<file path="src/rtl/pipe_hazard_ctrl_pkg.sv">
// Shared definitions for the pipeline sequencing controller:
// FSM state encoding, the NOP payload loaded on a flush and the default
// register-specifier width.
package pipe_ctrl_pkg;

   localparam int          REG_W_DEF = 3;
   localparam logic [15:0] NOP_INSTR = 16'h0800;

   typedef enum logic [1:0] {
      RUN    = 2'd0,
      MSTALL = 2'd1,
      HALT   = 2'd2
   } state_t;

endpackage

</file>
<file path="src/rtl/pipe_hazard_ctrl_hazard_cmp.sv">
// Single register-dependency comparator: flags a match when the consumer
// actually reads its source, the producer actually writes, and the
// specifiers are equal.
module hazard_cmp #(
   parameter int REG_W = 3
) (
   input  logic [REG_W-1:0] src,
   input  logic             src_used,
   input  logic [REG_W-1:0] dst,
   input  logic             dst_written,
   output logic             match
);

   assign match = src_used & dst_written & (src == dst);

endmodule

</file>
<file path="src/rtl/pipe_hazard_ctrl.sv">
// Pipeline sequencing controller for the 5-stage core. Generates PC / FD /
// DX / XM write-enables and flushes from data hazards, taken branches,
// memory busy stalls and HALT retirement, and counts stalled cycles.
// Build option: PIPE_FORWARD_EN -- when defined, only load-use stalls
// (forwarding paths cover the rest); otherwise any RAW against EX or MEM
// stalls until the producer leaves MEM.
import pipe_ctrl_pkg::*;

module pipe_hazard_ctrl #(
   parameter int REG_W = REG_W_DEF,
   parameter int CNT_W = 16
) (
   input  logic             clk,
   input  logic             rst,
   input  logic             fd_valid,
   input  logic [REG_W-1:0] fd_rs,
   input  logic [REG_W-1:0] fd_rt,
   input  logic             fd_uses_rs,
   input  logic             fd_uses_rt,
   input  logic             fd_halt,
   input  logic [REG_W-1:0] dx_rd,
   input  logic             dx_regwrite,
   input  logic             dx_memread,
   input  logic [REG_W-1:0] xm_rd,
   input  logic             xm_regwrite,
   input  logic             br_taken,
   input  logic             imem_stall,
   input  logic             dmem_stall,
   output logic             pc_we,
   output logic             fd_we,
   output logic             fd_flush,
   output logic             dx_we,
   output logic             dx_flush,
   output logic             xm_we,
   output logic             halted,
   output logic [CNT_W-1:0] stall_cnt
);

   state_t           state_reg, state_next;
   logic [CNT_W-1:0] stall_cnt_reg;

   // Comparator operands: index bit 0 picks rs/rt, bit 1 picks dx/xm.
   logic [1:0][REG_W-1:0] src_vec;
   logic [1:0]            src_use;
   logic [1:0][REG_W-1:0] dst_vec;
   logic [1:0]            dst_wr;
   logic [3:0]            match;
   logic                  raw_dx, raw_xm, data_hazard;

   assign src_vec = {fd_rt, fd_rs};
   assign src_use = {fd_uses_rt, fd_uses_rs};
   assign dst_vec = {xm_rd, dx_rd};
   assign dst_wr  = {xm_regwrite, dx_regwrite};

   genvar gi;
   generate
      for (gi = 0; gi < 4; gi++) begin : g_cmp
         hazard_cmp #(.REG_W(REG_W)) u_cmp (
            .src         (src_vec[gi % 2]),
            .src_used    (src_use[gi % 2]),
            .dst         (dst_vec[gi / 2]),
            .dst_written (dst_wr[gi / 2]),
            .match       (match[gi])
         );
      end
   endgenerate

   // MW never hazards: the register file writes through.
   assign raw_dx = fd_valid & (match[0] | match[1]);
   assign raw_xm = fd_valid & (match[2] | match[3]);

`ifdef PIPE_FORWARD_EN
   logic unused_raw_xm;
   assign unused_raw_xm = raw_xm;
   assign data_hazard   = raw_dx & dx_memread;
`else
   logic unused_memread;
   assign unused_memread = dx_memread;
   assign data_hazard    = raw_dx | raw_xm;
`endif

   // State register and saturating stall counter, both cleared asynchronously.
   always_ff @(posedge clk or posedge rst) begin
      if (rst) begin
         state_reg     <= RUN;
         stall_cnt_reg <= '0;
      end else begin
         state_reg <= state_next;
         if (!pc_we && state_reg != HALT && stall_cnt_reg != {CNT_W{1'b1}})
            stall_cnt_reg <= stall_cnt_reg + 1'b1;
      end
   end

   // Priority-ordered control decode; first matching condition wins.
   always_comb begin
      pc_we      = 1'b1;
      fd_we      = 1'b1;
      fd_flush   = 1'b0;
      dx_we      = 1'b1;
      dx_flush   = 1'b0;
      xm_we      = 1'b1;
      state_next = (state_reg == HALT) ? HALT : RUN;

      if (dmem_stall) begin
         // Full freeze; a halted core stays halted underneath it.
         pc_we = 1'b0;
         fd_we = 1'b0;
         dx_we = 1'b0;
         xm_we = 1'b0;
         if (state_reg != HALT)
            state_next = MSTALL;
      end else if (state_reg == HALT) begin
         // Keep feeding bubbles so older instructions drain out.
         pc_we    = 1'b0;
         fd_flush = 1'b1;
         dx_flush = 1'b1;
      end else if (br_taken) begin
         // Redirect wins over hazards and fetch stalls; squash FD and DX.
         fd_flush = 1'b1;
         dx_flush = 1'b1;
      end else if (data_hazard) begin
         pc_we    = 1'b0;
         fd_we    = 1'b0;
         dx_flush = 1'b1;
      end else if (imem_stall) begin
         pc_we    = 1'b0;
         fd_flush = 1'b1;
         if (fd_valid && fd_halt)
            state_next = HALT;
      end else begin
         if (fd_valid && fd_halt)
            state_next = HALT;
      end

      if (rst) begin
         pc_we    = 1'b0;
         fd_we    = 1'b0;
         fd_flush = 1'b1;
         dx_we    = 1'b0;
         dx_flush = 1'b1;
         xm_we    = 1'b0;
      end
   end

   assign halted    = (state_reg == HALT) & ~rst;
   assign stall_cnt = stall_cnt_reg;

endmodule

</file>
<file path="config.mk">
export PLATFORM = ihp-sg13g2
export DESIGN_NAME = pipe_hazard_ctrl
export DESIGN_NICKNAME = d
export VERILOG_FILES = /design/src/rtl/pipe_hazard_ctrl_pkg.sv /design/src/rtl/pipe_hazard_ctrl_hazard_cmp.sv /design/src/rtl/pipe_hazard_ctrl.sv
export SDC_FILE = /design/constraint.sdc
export NUM_CORES = 1
export LEC_CHECK = 0
export BUFFER_PORTS_ARGS = -buffer_cell sg13g2_buf_2
export CAP_MARGIN = 20
export CORE_MARGIN = 20
export CORE_UTILIZATION = 50
export DETAILED_ROUTE_END_ITERATION = 8
export PLACE_DENSITY = 0.81
export SLEW_MARGIN = 20
export SYNTH_ARGS = -nofsm -noshare
export SYNTH_HDL_FRONTEND = slang
export SYNTH_HIERARCHICAL = 1
export SYNTH_SLANG_ARGS = --single-unit
</file>
<file path="constraint.sdc">
create_clock -name clk -period 1.85 [get_ports clk]
set_clock_uncertainty 0.1 [all_clocks]
set_input_delay 0.2775 -clock clk [delete_from_list [all_inputs] [get_ports clk]]
set_output_delay 0.2775 -clock clk [all_outputs]
set_load 0.005 [all_outputs]
</file>
==> results of run 1 <==
-- where the power goes --
part	switching (mW)	internal [mW]	total [mW]
Clock	0.0832	0.0568	0.140
Combinational	0.0866	0.118	0.205
Sequential	0.0631	0.635	0.698
-- metrics by stage --
step	instances	util, %	worst slack (ns)
floorplan	121	-	0.309
global placement	169	64.0	0.152
detailed placement	169	64.0	0.103
CTS	176	65.5	0.151
global route	176	65.5	0.0490
finish	176	65.5	0.168
-- layout by cell type (no fill, tap or decap) --
cell type	synthesis	layout
or2_1	3	3
mux2_1	3	3
xor2_1	13	13
buf_1	3	6
inv_1	6	8
nand3_1	7	7
xnor2_1	7	7
and3_1	2	2
nand4_1	6	6
nor4_2	5	5
and4_1	5	5
nor2_1	5	5
or4_1	1	1
a21oi_1	7	7
nand2b_1	3	3
buf_2	0	50
and2_1	3	3
dfrbpq_1	18	18
a221oi_1	2	2
nor2b_1	6	6
nand2_1	14	14
nor3_1	1	1
nor3_2	1	1
-- path summary, 6_finish.rpt --
check,end,slack [ns],cells after the start
hold reg to reg,stall_cnt[3]$_DFFE_PP0P_,0.21,1
hold / removal,state_reg[0]$_DFF_PP0_,0.17,3
max in group asynchronous,stall_cnt[13]$_DFFE_PP0P_,0.98,3
min in group asynchronous,stall_cnt[4]$_DFFE_PP0P_,0.37,2
setup / recovery,pc_we,0.17,8
setup reg to reg,stall_cnt[14]$_DFFE_PP0P_,0.39,5
-- critical path, delay by kind of cell --
kind / cells / cell delay (ns)
simple gates: 3 / 0.41
buf+inv: 3 / 0.30
compound gates: 1 / 0.21
xor+xnor: 1 / 0.12
-- logic make-up (layout without fill, tap and decap cells) --
logic type,Yosys count,count (layout),synth area share [%]
xor+xnor,20,20,14.3
compound gates,9,9,4.57
buf+inv,9,64,2.69
mux,3,3,2.69
flops,18,18,43.6
simple gates,62,62,32.1
-- routing by layer --
metal / part of all wire [%] / vias to the layer above / GRT usage (%)
Metal1: - / 544 / -
Metal2: 58 / 425 / 16.7
Metal3: 40 / 23 / 8.07
Metal4: 1.8 / 0 / 0
Metal5: 0 / - / 0
-- final cells by class --
type / count / area (sq um)
inverters: 6 / 32.7
clock inverters: 2 / 10.9
multi-input cells: 94 / 1090
fillers: 193 / 1320
clock buffers: 5 / 45.4
repair buffers: 51 / 452
flip-flops and latches: 18 / 882
==> results.toml, run 1 <==
[sta]
max-slew-margin-rel_pct = 88.4
rsz0062_at_grt = "no"
final_hold_viol_count = 0
finalSetupTns_ns = 0
setup_viol = 0
worst_pin_slew_ns = 0.292
finalHoldWorstSlack_ns = 0.166
fin_crit_sh_pct = 90.9
fmax_mhz = 595
drv_fanout = 0
finalWorstPathRequiredPeriod_ns = 1.68
slew_viol_final = 0

[route]
firstDrtPassIters = 4
wl_metal3_mm = 1.70
via_per_inst = 5.64
metal2Wirelength_mm = 2.51
drt.antenna.violating_nets = 0
finalWirelength_mm = 4.29
dr_total_vias = 992
drt_first_iter_violations = 42
drc = 0
wl_per_cell_um = 24.4
wl_metal4_um = 77

[cts]
cts_tree = "built"
cts_hold_buf = 0
numCtsBuffers = 5
cts_setup_buffers = 0
cts.sinks = 18
htree_levels = 2
cts_buffer_depth = 2
clk_pin_slew_ns = 0.06
insertion_delay_ns = 0.19
root_buffer = "buf_2"
cts_resized = 0

[setup_path]
crit_type = "input port to output pin"
required_ns = 1.47
arrival_ns = 1.30
cp_slowest_cell = "or4_1"
crit_chain = "buf_2 > xor2_1 > nor4_2 > or4_1 > a221oi_1 > buf_1 > nor2b_1 > buf_2"
startpoint = "dx_rd[0]"
rr_startpoint = "stall_cnt[1]$_DFFE_PP0P_"
critPathMaxStageDelay_ns = 0.24
endpoint_kind = "output pin"
critical_path.most_common_cell = "buf_2"
crit_path_max_fanout = 3
cp-start-kind = "input port"

[synth]
yosysSeqAreaShare_pct = 43.6
ys_top_cells_by_area = "dfrbpq_1 (44%), xor2_1 (9.3%), nor4_2 (5.4%), nand2_1 (5.0%), xnor2_1 (5.0%)"
synthCells = 121
syn_area_sq_um = 2020
yosysMostFrequentCell = "dfrbpq_1"
syn_nets = 145
synth.ff_latch_count = 18
synth.largest_area_cell = "dfrbpq_1"
synth.avg_cell_area_sq_um = 16.7
yosys_warnings = 7
synthDistinctLibCells = 22
synth_top_area_share_pct = 43.6
synth_ff_type = "dfrbpq_1"
synth_common_cells = "dfrbpq_1 (18), nand2_1 (14), xor2_1 (13)"

[cells_and_area]
nets = 200
area_growth_pct = 24.0
antenna_cells = 0
largest_reg_flops = 16
design_area_sq_um = 2510
drive_above_1_share_pct = 31.8

[min_path]
hold_start = "dmem_stall"
hold_class = "input port to flop"

[place]
place.gp.congestion = 0.605
place_hpwl_mm = 3.57
io_buffers = 45
postPlaceCellArea_sq_um = 2450

[floorplan]
die_h_um = 104
fp.dieW_um = 104
design.die.area_sq_um = 10700
num_tap_cells = 0
row_count = 16
io_pins = 47
core-area_sq_um = 3830
start_util_pct = 52.8

[grt]
grt_antenna_before_repair = 0
grt_use_total_pct = 5.89
grt_max_degree = 9
grt-ovfl-total = 0
grt_pass1_vias = 1029
grt_pass1_wl_mm = 6.79

[power]
cellLeakagePower_nw = 97.0
powerDensity_nw_per_um2 = 416
ir_worst_vdd_uv = 4490
fin_total_pwr_mw = 1.04

[outcome]
status = "completed"

[flow_run]
drv_cap = 0
(Power assumes the default switching activity.)
==> run 2: changes to the inputs <==
Settings changed: CORE_UTILIZATION 50 to 51, SYNTH_HIERARCHICAL 1 to not set.
==> run 2 against run 1 <==
  * Critical path depth unchanged
  * Register-to-register slack better by 0.05 ns
  * Global-route usage about the same
  * Highest routed layer unchanged
  * Via count grew 10%
  * Combinational power fell by 65%
  * Flip-flop and latch count unchanged
  * Sequential power decreased by 26%
  * Design area grew 1.7%
  * Clock power about the same
  * Cell count rose by 2.3%
  * Count of clock-buffer cells in the layout stayed put
==> results.toml, run 2 <==
[cts]
root_buffer = "buf_2"
htree_levels = 2
clk_pin_slew_ns = 0.06
cts_resized = 0
cts_buffer_depth = 2
insertion_delay_ns = 0.19
cts_setup_buffers = 0
cts_tree = "built"
numCtsBuffers = 5
cts_hold_buf = 0
cts.sinks = 18

[sta]
worst_pin_slew_ns = 0.264
fin_crit_sh_pct = 83.0
slew_viol_final = 0
fmax_mhz = 651
finalSetupTns_ns = 0
setup_viol = 0
finalWorstPathRequiredPeriod_ns = 1.54
rsz0062_at_grt = "no"
max-slew-margin-rel_pct = 89.5
final_hold_viol_count = 0
drv_fanout = 0

[route]
drt.antenna.violating_nets = 0
via_per_inst = 6.07
dr_total_vias = 1092
drc = 0
firstDrtPassIters = 4
drt_first_iter_violations = 69
finalWirelength_mm = 4.48
wl_per_cell_um = 24.9

[place]
place.gp.congestion = 0.612
postPlaceCellArea_sq_um = 2500
place_inst = 173
place_hpwl_mm = 3.63
io_buffers = 45

[setup_path]
crit_chain = "buf_2 > xnor2_1 > nand4_1 > a21oi_1 > a21oi_1 > a21oi_1 > nor4_1 > buf_2"
crit_type = "input port to output pin"
arrival_ns = 1.16
r2r_cells = 6
cp_top_family = "compound AO/OA/AOI/OAI gates"
crit_path_max_fanout = 4
required_ns = 1.47
endpoint_kind = "output pin"
cp-start-kind = "input port"
critical_path.most_common_cell = "a21oi_1"
cp_slowest_cell = "a21oi_1"
critPathBufInv = 2
critPathMaxStageDelay_ns = 0.16
cp.depth = 8

[floorplan]
io_pins = 47
die_h_um = 104
start_util_pct = 54.4
fp.dieW_um = 104
design.die.area_sq_um = 10800
num_tap_cells = 0
row_count = 16
core-area_sq_um = 3860

[synth]
ys_top_cells_by_area = "dfrbpq_1 (42%), xnor2_1 (11%), nand4_1 (4.1%), nor4_2 (3.1%), a21oi_1 (3.0%)"
syn_nets = 151
yosys_warnings = 1
synth_ff_type = "dfrbpq_1"
synthCells = 127
synth.avg_cell_area_sq_um = 16.5
synth_common_cells = "dfrbpq_1 (18), xnor2_1 (16), inv_1 (9), nand4_1 (8)"
synthDistinctLibCells = 33
yosysSeqAreaShare_pct = 42.0
synth.largest_area_cell = "dfrbpq_1"
synth_top_area_share_pct = 42.0
synth.ff_latch_count = 18
yosysMostFrequentCell = "dfrbpq_1"
syn_area_sq_um = 2100

[cells_and_area]
area_growth_pct = 21.6
layout_commonest_cell = "buf_2"
nFillCells = 194
design_area_sq_um = 2550
final_cell_mix = "buf_2 (50), dfrbpq_1 (18), xnor2_1 (16)"
antenna_cells = 0
largest_reg_flops = 16
fin_cells = 180
nets = 204
drive_above_1_share_pct = 34.4

[grt]
grt_max_degree = 9
grt_antenna_before_repair = 0
grt_use_total_pct = 5.90
grt_pass1_wl_mm = 6.87
grt-ovfl-total = 0
grt_pass1_vias = 1101

[min_path]
hold_class = "input port to flop"
min_path_cells = 3

[outcome]
status = "completed"

[flow_run]
drv_cap = 0

[power]
cellLeakagePower_nw = 95.9
fin_total_pwr_mw = 0.730
ir_worst_vdd_uv = 1570
powerDensity_nw_per_um2 = 286
==> run 2: changes by cell type after synthesis, sizes merged, moves of 3 or more <==
cell   change
a21o       +3
and4       -3
inv        +3
nand2      -5
nand3      -3
nor2b      -5
nor4       +3
o21ai      +4
xnor2      +9
xor2      -11
==> run 2: kinds of logic after synthesis <==
| kind of cell | count (synthesis) | synth area share (%) |
|---|---|---|
| xor gates and xnor gates | 18 | 12.4 |
| AOI/OAI and AO/OA | 17 | 8.47 |
| muxes | 3 | 2.59 |
| DFF | 18 | 42.0 |
| and+or+nand+nor | 59 | 30.3 |
| buffers and inverters | 12 | 4.24 |
==> run 2: worst paths after layout <==
check,startpoint,end,slack [ns]
setup / recovery,fd_rs[1],pc_we,0.31
hold / removal,fd_halt,state_reg[1]$_DFF_PP0_,0.16
setup reg to reg,stall_cnt[8]$_DFFE_PP0P_,stall_cnt[10]$_DFFE_PP0P_,0.44
hold reg to reg,stall_cnt[3]$_DFFE_PP0P_,stall_cnt[3]$_DFFE_PP0P_,0.20
max in group asynchronous,rst,stall_cnt[0]$_DFFE_PP0P_,1.06
min in group asynchronous,rst,state_reg[0]$_DFF_PP0_,0.29
==> run 2: where the power goes <==
| part | switching (mW) | internal (mW) | total (mW) |
|---|---|---|---|
| clock | 0.0847 | 0.0568 | 0.142 |
| combinational | 0.0350 | 0.0360 | 0.0710 |
| sequential | 0.00506 | 0.512 | 0.517 |
| total | 0.125 | 0.605 | 0.730 |
==> run 2: layout make-up <==
| cell class | instances | area [sq um] | share of cell area (%) |
|---|---|---|---|
| Sequential cell | 18 | 882 | 34.5 |
| Multi-Input combinational cell | 97 | 1130 | 44.2 |
| Clock buffer | 5 | 45.4 | 1.78 |
| Inverter | 9 | 49.0 | 1.92 |
| Timing Repair Buffer | 49 | 437 | 17.1 |
| Clock inverter | 2 | 10.9 | 0.426 |
==> run 2: worst reg2reg max path: stages (launching register included) <==
cell and delay (ns):
dfrbpq_1 0.23, and3_1 0.18, nand4_1 0.25, nor2_1 0.16, nand2_2 0.12, and4_1 0.12, o21ai_1 0.10
==> run 2: per-layer routing <==
| layer | vias to the layer above | wire (um) | track usage, % |
|---|---|---|---|
| Metal4 | 0 | 84 | 0.0455 |
| Metal1 | 568 | - | - |
| Metal2 | 502 | 2480 | 15.6 |
| Metal5 | - | 0 | 0 |
| Metal3 | 22 | 1910 | 8.88 |
==> run 2: metrics by stage <==
stage	hold WS [ns]	setup slack, ns	util (%)
after detailed placement	0.182	0.319	64.7
after CTS	0.156	0.346	66.1
final	0.158	0.315	66.1
after floorplan	0.172	0.556	-
after global placement	0.176	0.365	64.7
after global routing	0.154	0.265	66.1
==> run 3: changes to the inputs <==
Clock period 1.85 ns to 1.6 ns, I/O delays scaled along.
==> run 3 against run 2 <==
  * Sequential power up 16%
  * Cell count increased by 0.56%
  * Hold slack lost 0.017 ns
  * Non-clock buffer count grew 1
  * Die area stayed put
  * Count of clock-buffer cells in the layout did not move
  * Largest power group unchanged
  * Power increased by 15%
  * Critical path type is now flop to flop
==> results.toml, run 3 (synthesis gave the netlist of run 2 again) <==
[sta]
fmax_mhz = 699
slew_viol_final = 0
setup_viol = 0
fin_crit_sh_pct = 89.4
rsz0062_at_grt = "no"
setup_ws_ns = 0.169
finalSetupTns_ns = 0
finalWorstPathRequiredPeriod_ns = 1.43
max-slew-margin-rel_pct = 89.0
drv_fanout = 0
worst_pin_slew_ns = 0.276
final_hold_viol_count = 0

[setup_path]
crit_chain = "and4_1 > and3_2 > nand2_2 > buf_1 > nor4_2 > mux2_1"
crit_type = "flop to flop"
critPathMaxStageDelay_ns = 0.23
rr_endpoint = "stall_cnt[12]$_DFFE_PP0P_"
ff2ff_setup_slack_ns = 0.17
required_ns = 1.56
cp_slowest_cell = "dfrbpq_1"
endpoint_kind = "flop"
r2r_cells = 6
arrival_ns = 1.40
cp-start-kind = "flop"
crit_path_max_fanout = 7
rr_startpoint = "stall_cnt[1]$_DFFE_PP0P_"

[route]
drt.antenna.violating_nets = 0
wl_metal3_mm = 1.81
dr_total_vias = 1071
drc = 0
drt_first_iter_violations = 90
wl_metal4_um = 57
metal2Wirelength_mm = 2.52
finalWirelength_mm = 4.38
firstDrtPassIters = 4
via_per_inst = 5.92
highest_layer = "Metal4"
wl_per_cell_um = 24.2

[floorplan]
io_pins = 47
num_tap_cells = 0
fp.dieW_um = 104
die_h_um = 104
row_count = 16
core-area_sq_um = 3860
start_util_pct = 54.4
design.die.area_sq_um = 10800

[cells_and_area]
antenna_cells = 0
area_growth_pct = 22.0
final_cell_mix = "buf_2 (50), dfrbpq_1 (18), xnor2_1 (16)"
largest_reg_flops = 16
nFillCells = 191
layout_commonest_cell = "buf_2"
nets = 205
drive_above_1_share_pct = 34.3
final_util_pct = 66.3
design_area_sq_um = 2560

[place]
pre_cts_slack_ns = 0.115
io_buffers = 45
postPlaceCellArea_sq_um = 2500
place.gp.congestion = 0.609
place_hpwl_mm = 3.72

[cts]
cts_hold_buf = 0
cts_buffer_depth = 2
numCtsBuffers = 5
root_buffer = "buf_2"
htree_levels = 2
cts.sinks = 18
cts_resized = 0
insertion_delay_ns = 0.18
cts_setup_buffers = 0
clk_pin_slew_ns = 0.06
cts_tree = "built"

[min_path]
hold_start = "fd_halt"
min_path_cells = 3
hold_class = "input port to flop"
holdPathEnd = "state_reg[1]$_DFF_PP0_"

[power]
fin_total_pwr_mw = 0.838
powerDensity_nw_per_um2 = 328
cellLeakagePower_nw = 96.0
ir_worst_vdd_uv = 3520

[grt]
grt-ovfl-total = 0
grt_pass1_wl_mm = 6.93
grt_use_total_pct = 5.92
grt_antenna_before_repair = 0
grt_max_degree = 9
grt_pass1_vias = 1094

[outcome]
status = "completed"

[flow_run]
drv_cap = 0
run 3: layout make-up:
type	count	area, sq um	area share (%)
clock buffers	5	45.4	1.77
clock inverters	2	10.9	0.425
inverters	9	49.0	1.91
multi-input cells	97	1130	44.1
flip-flops and latches	18	882	34.4
repair buffers	50	445	17.4
run 3: per-stage QoR:
stage                     cells  hold slack (ns)
final                       181            0.141
after CTS                   181            0.124
after floorplan             127            0.172
after detailed placement    174            0.191
after global placement      174            0.175
after global routing        181            0.125
run 3: layer usage:
layer / vias up / global-route usage [%]
Metal4: 0 / 0
Metal1: 570 / -
Metal2: 487 / 16.0
Metal3: 14 / 8.64
Metal5: - / 0
run 3: where the power goes:
part / switching (mW) / internal [mW]
Sequential: 0.00570 / 0.593
Combinational: 0.0418 / 0.0416
Clock: 0.0910 / 0.0657
Total: 0.139 / 0.700
run 3: worst max-delay path by stage:
stage	from	end	slack (ns)
2_1_floorplan	fd_rs[1]	stall_cnt[13]$_DFFE_PP0P_	0.34
3_3_place_gp	fd_rs[2]	stall_cnt[3]$_DFFE_PP0P_	0.17
3_5_place_dp	fd_rs[2]	stall_cnt[3]$_DFFE_PP0P_	0.12
4_1_cts	fd_rs[2]	fd_flush	0.17
5_1_grt	stall_cnt[0]$_DFFE_PP0P_	stall_cnt[12]$_DFFE_PP0P_	0.07
6_report	stall_cnt[1]$_DFFE_PP0P_	stall_cnt[12]$_DFFE_PP0P_	0.17
run 3: worst max-delay path, delay by kind of cell, from the launching register on:
kind,cells,cell delay [ns]
muxes,1,0.19
and+or+nand+nor,4,0.67
buffers and inverters,1,0.13
DFF,1,0.23
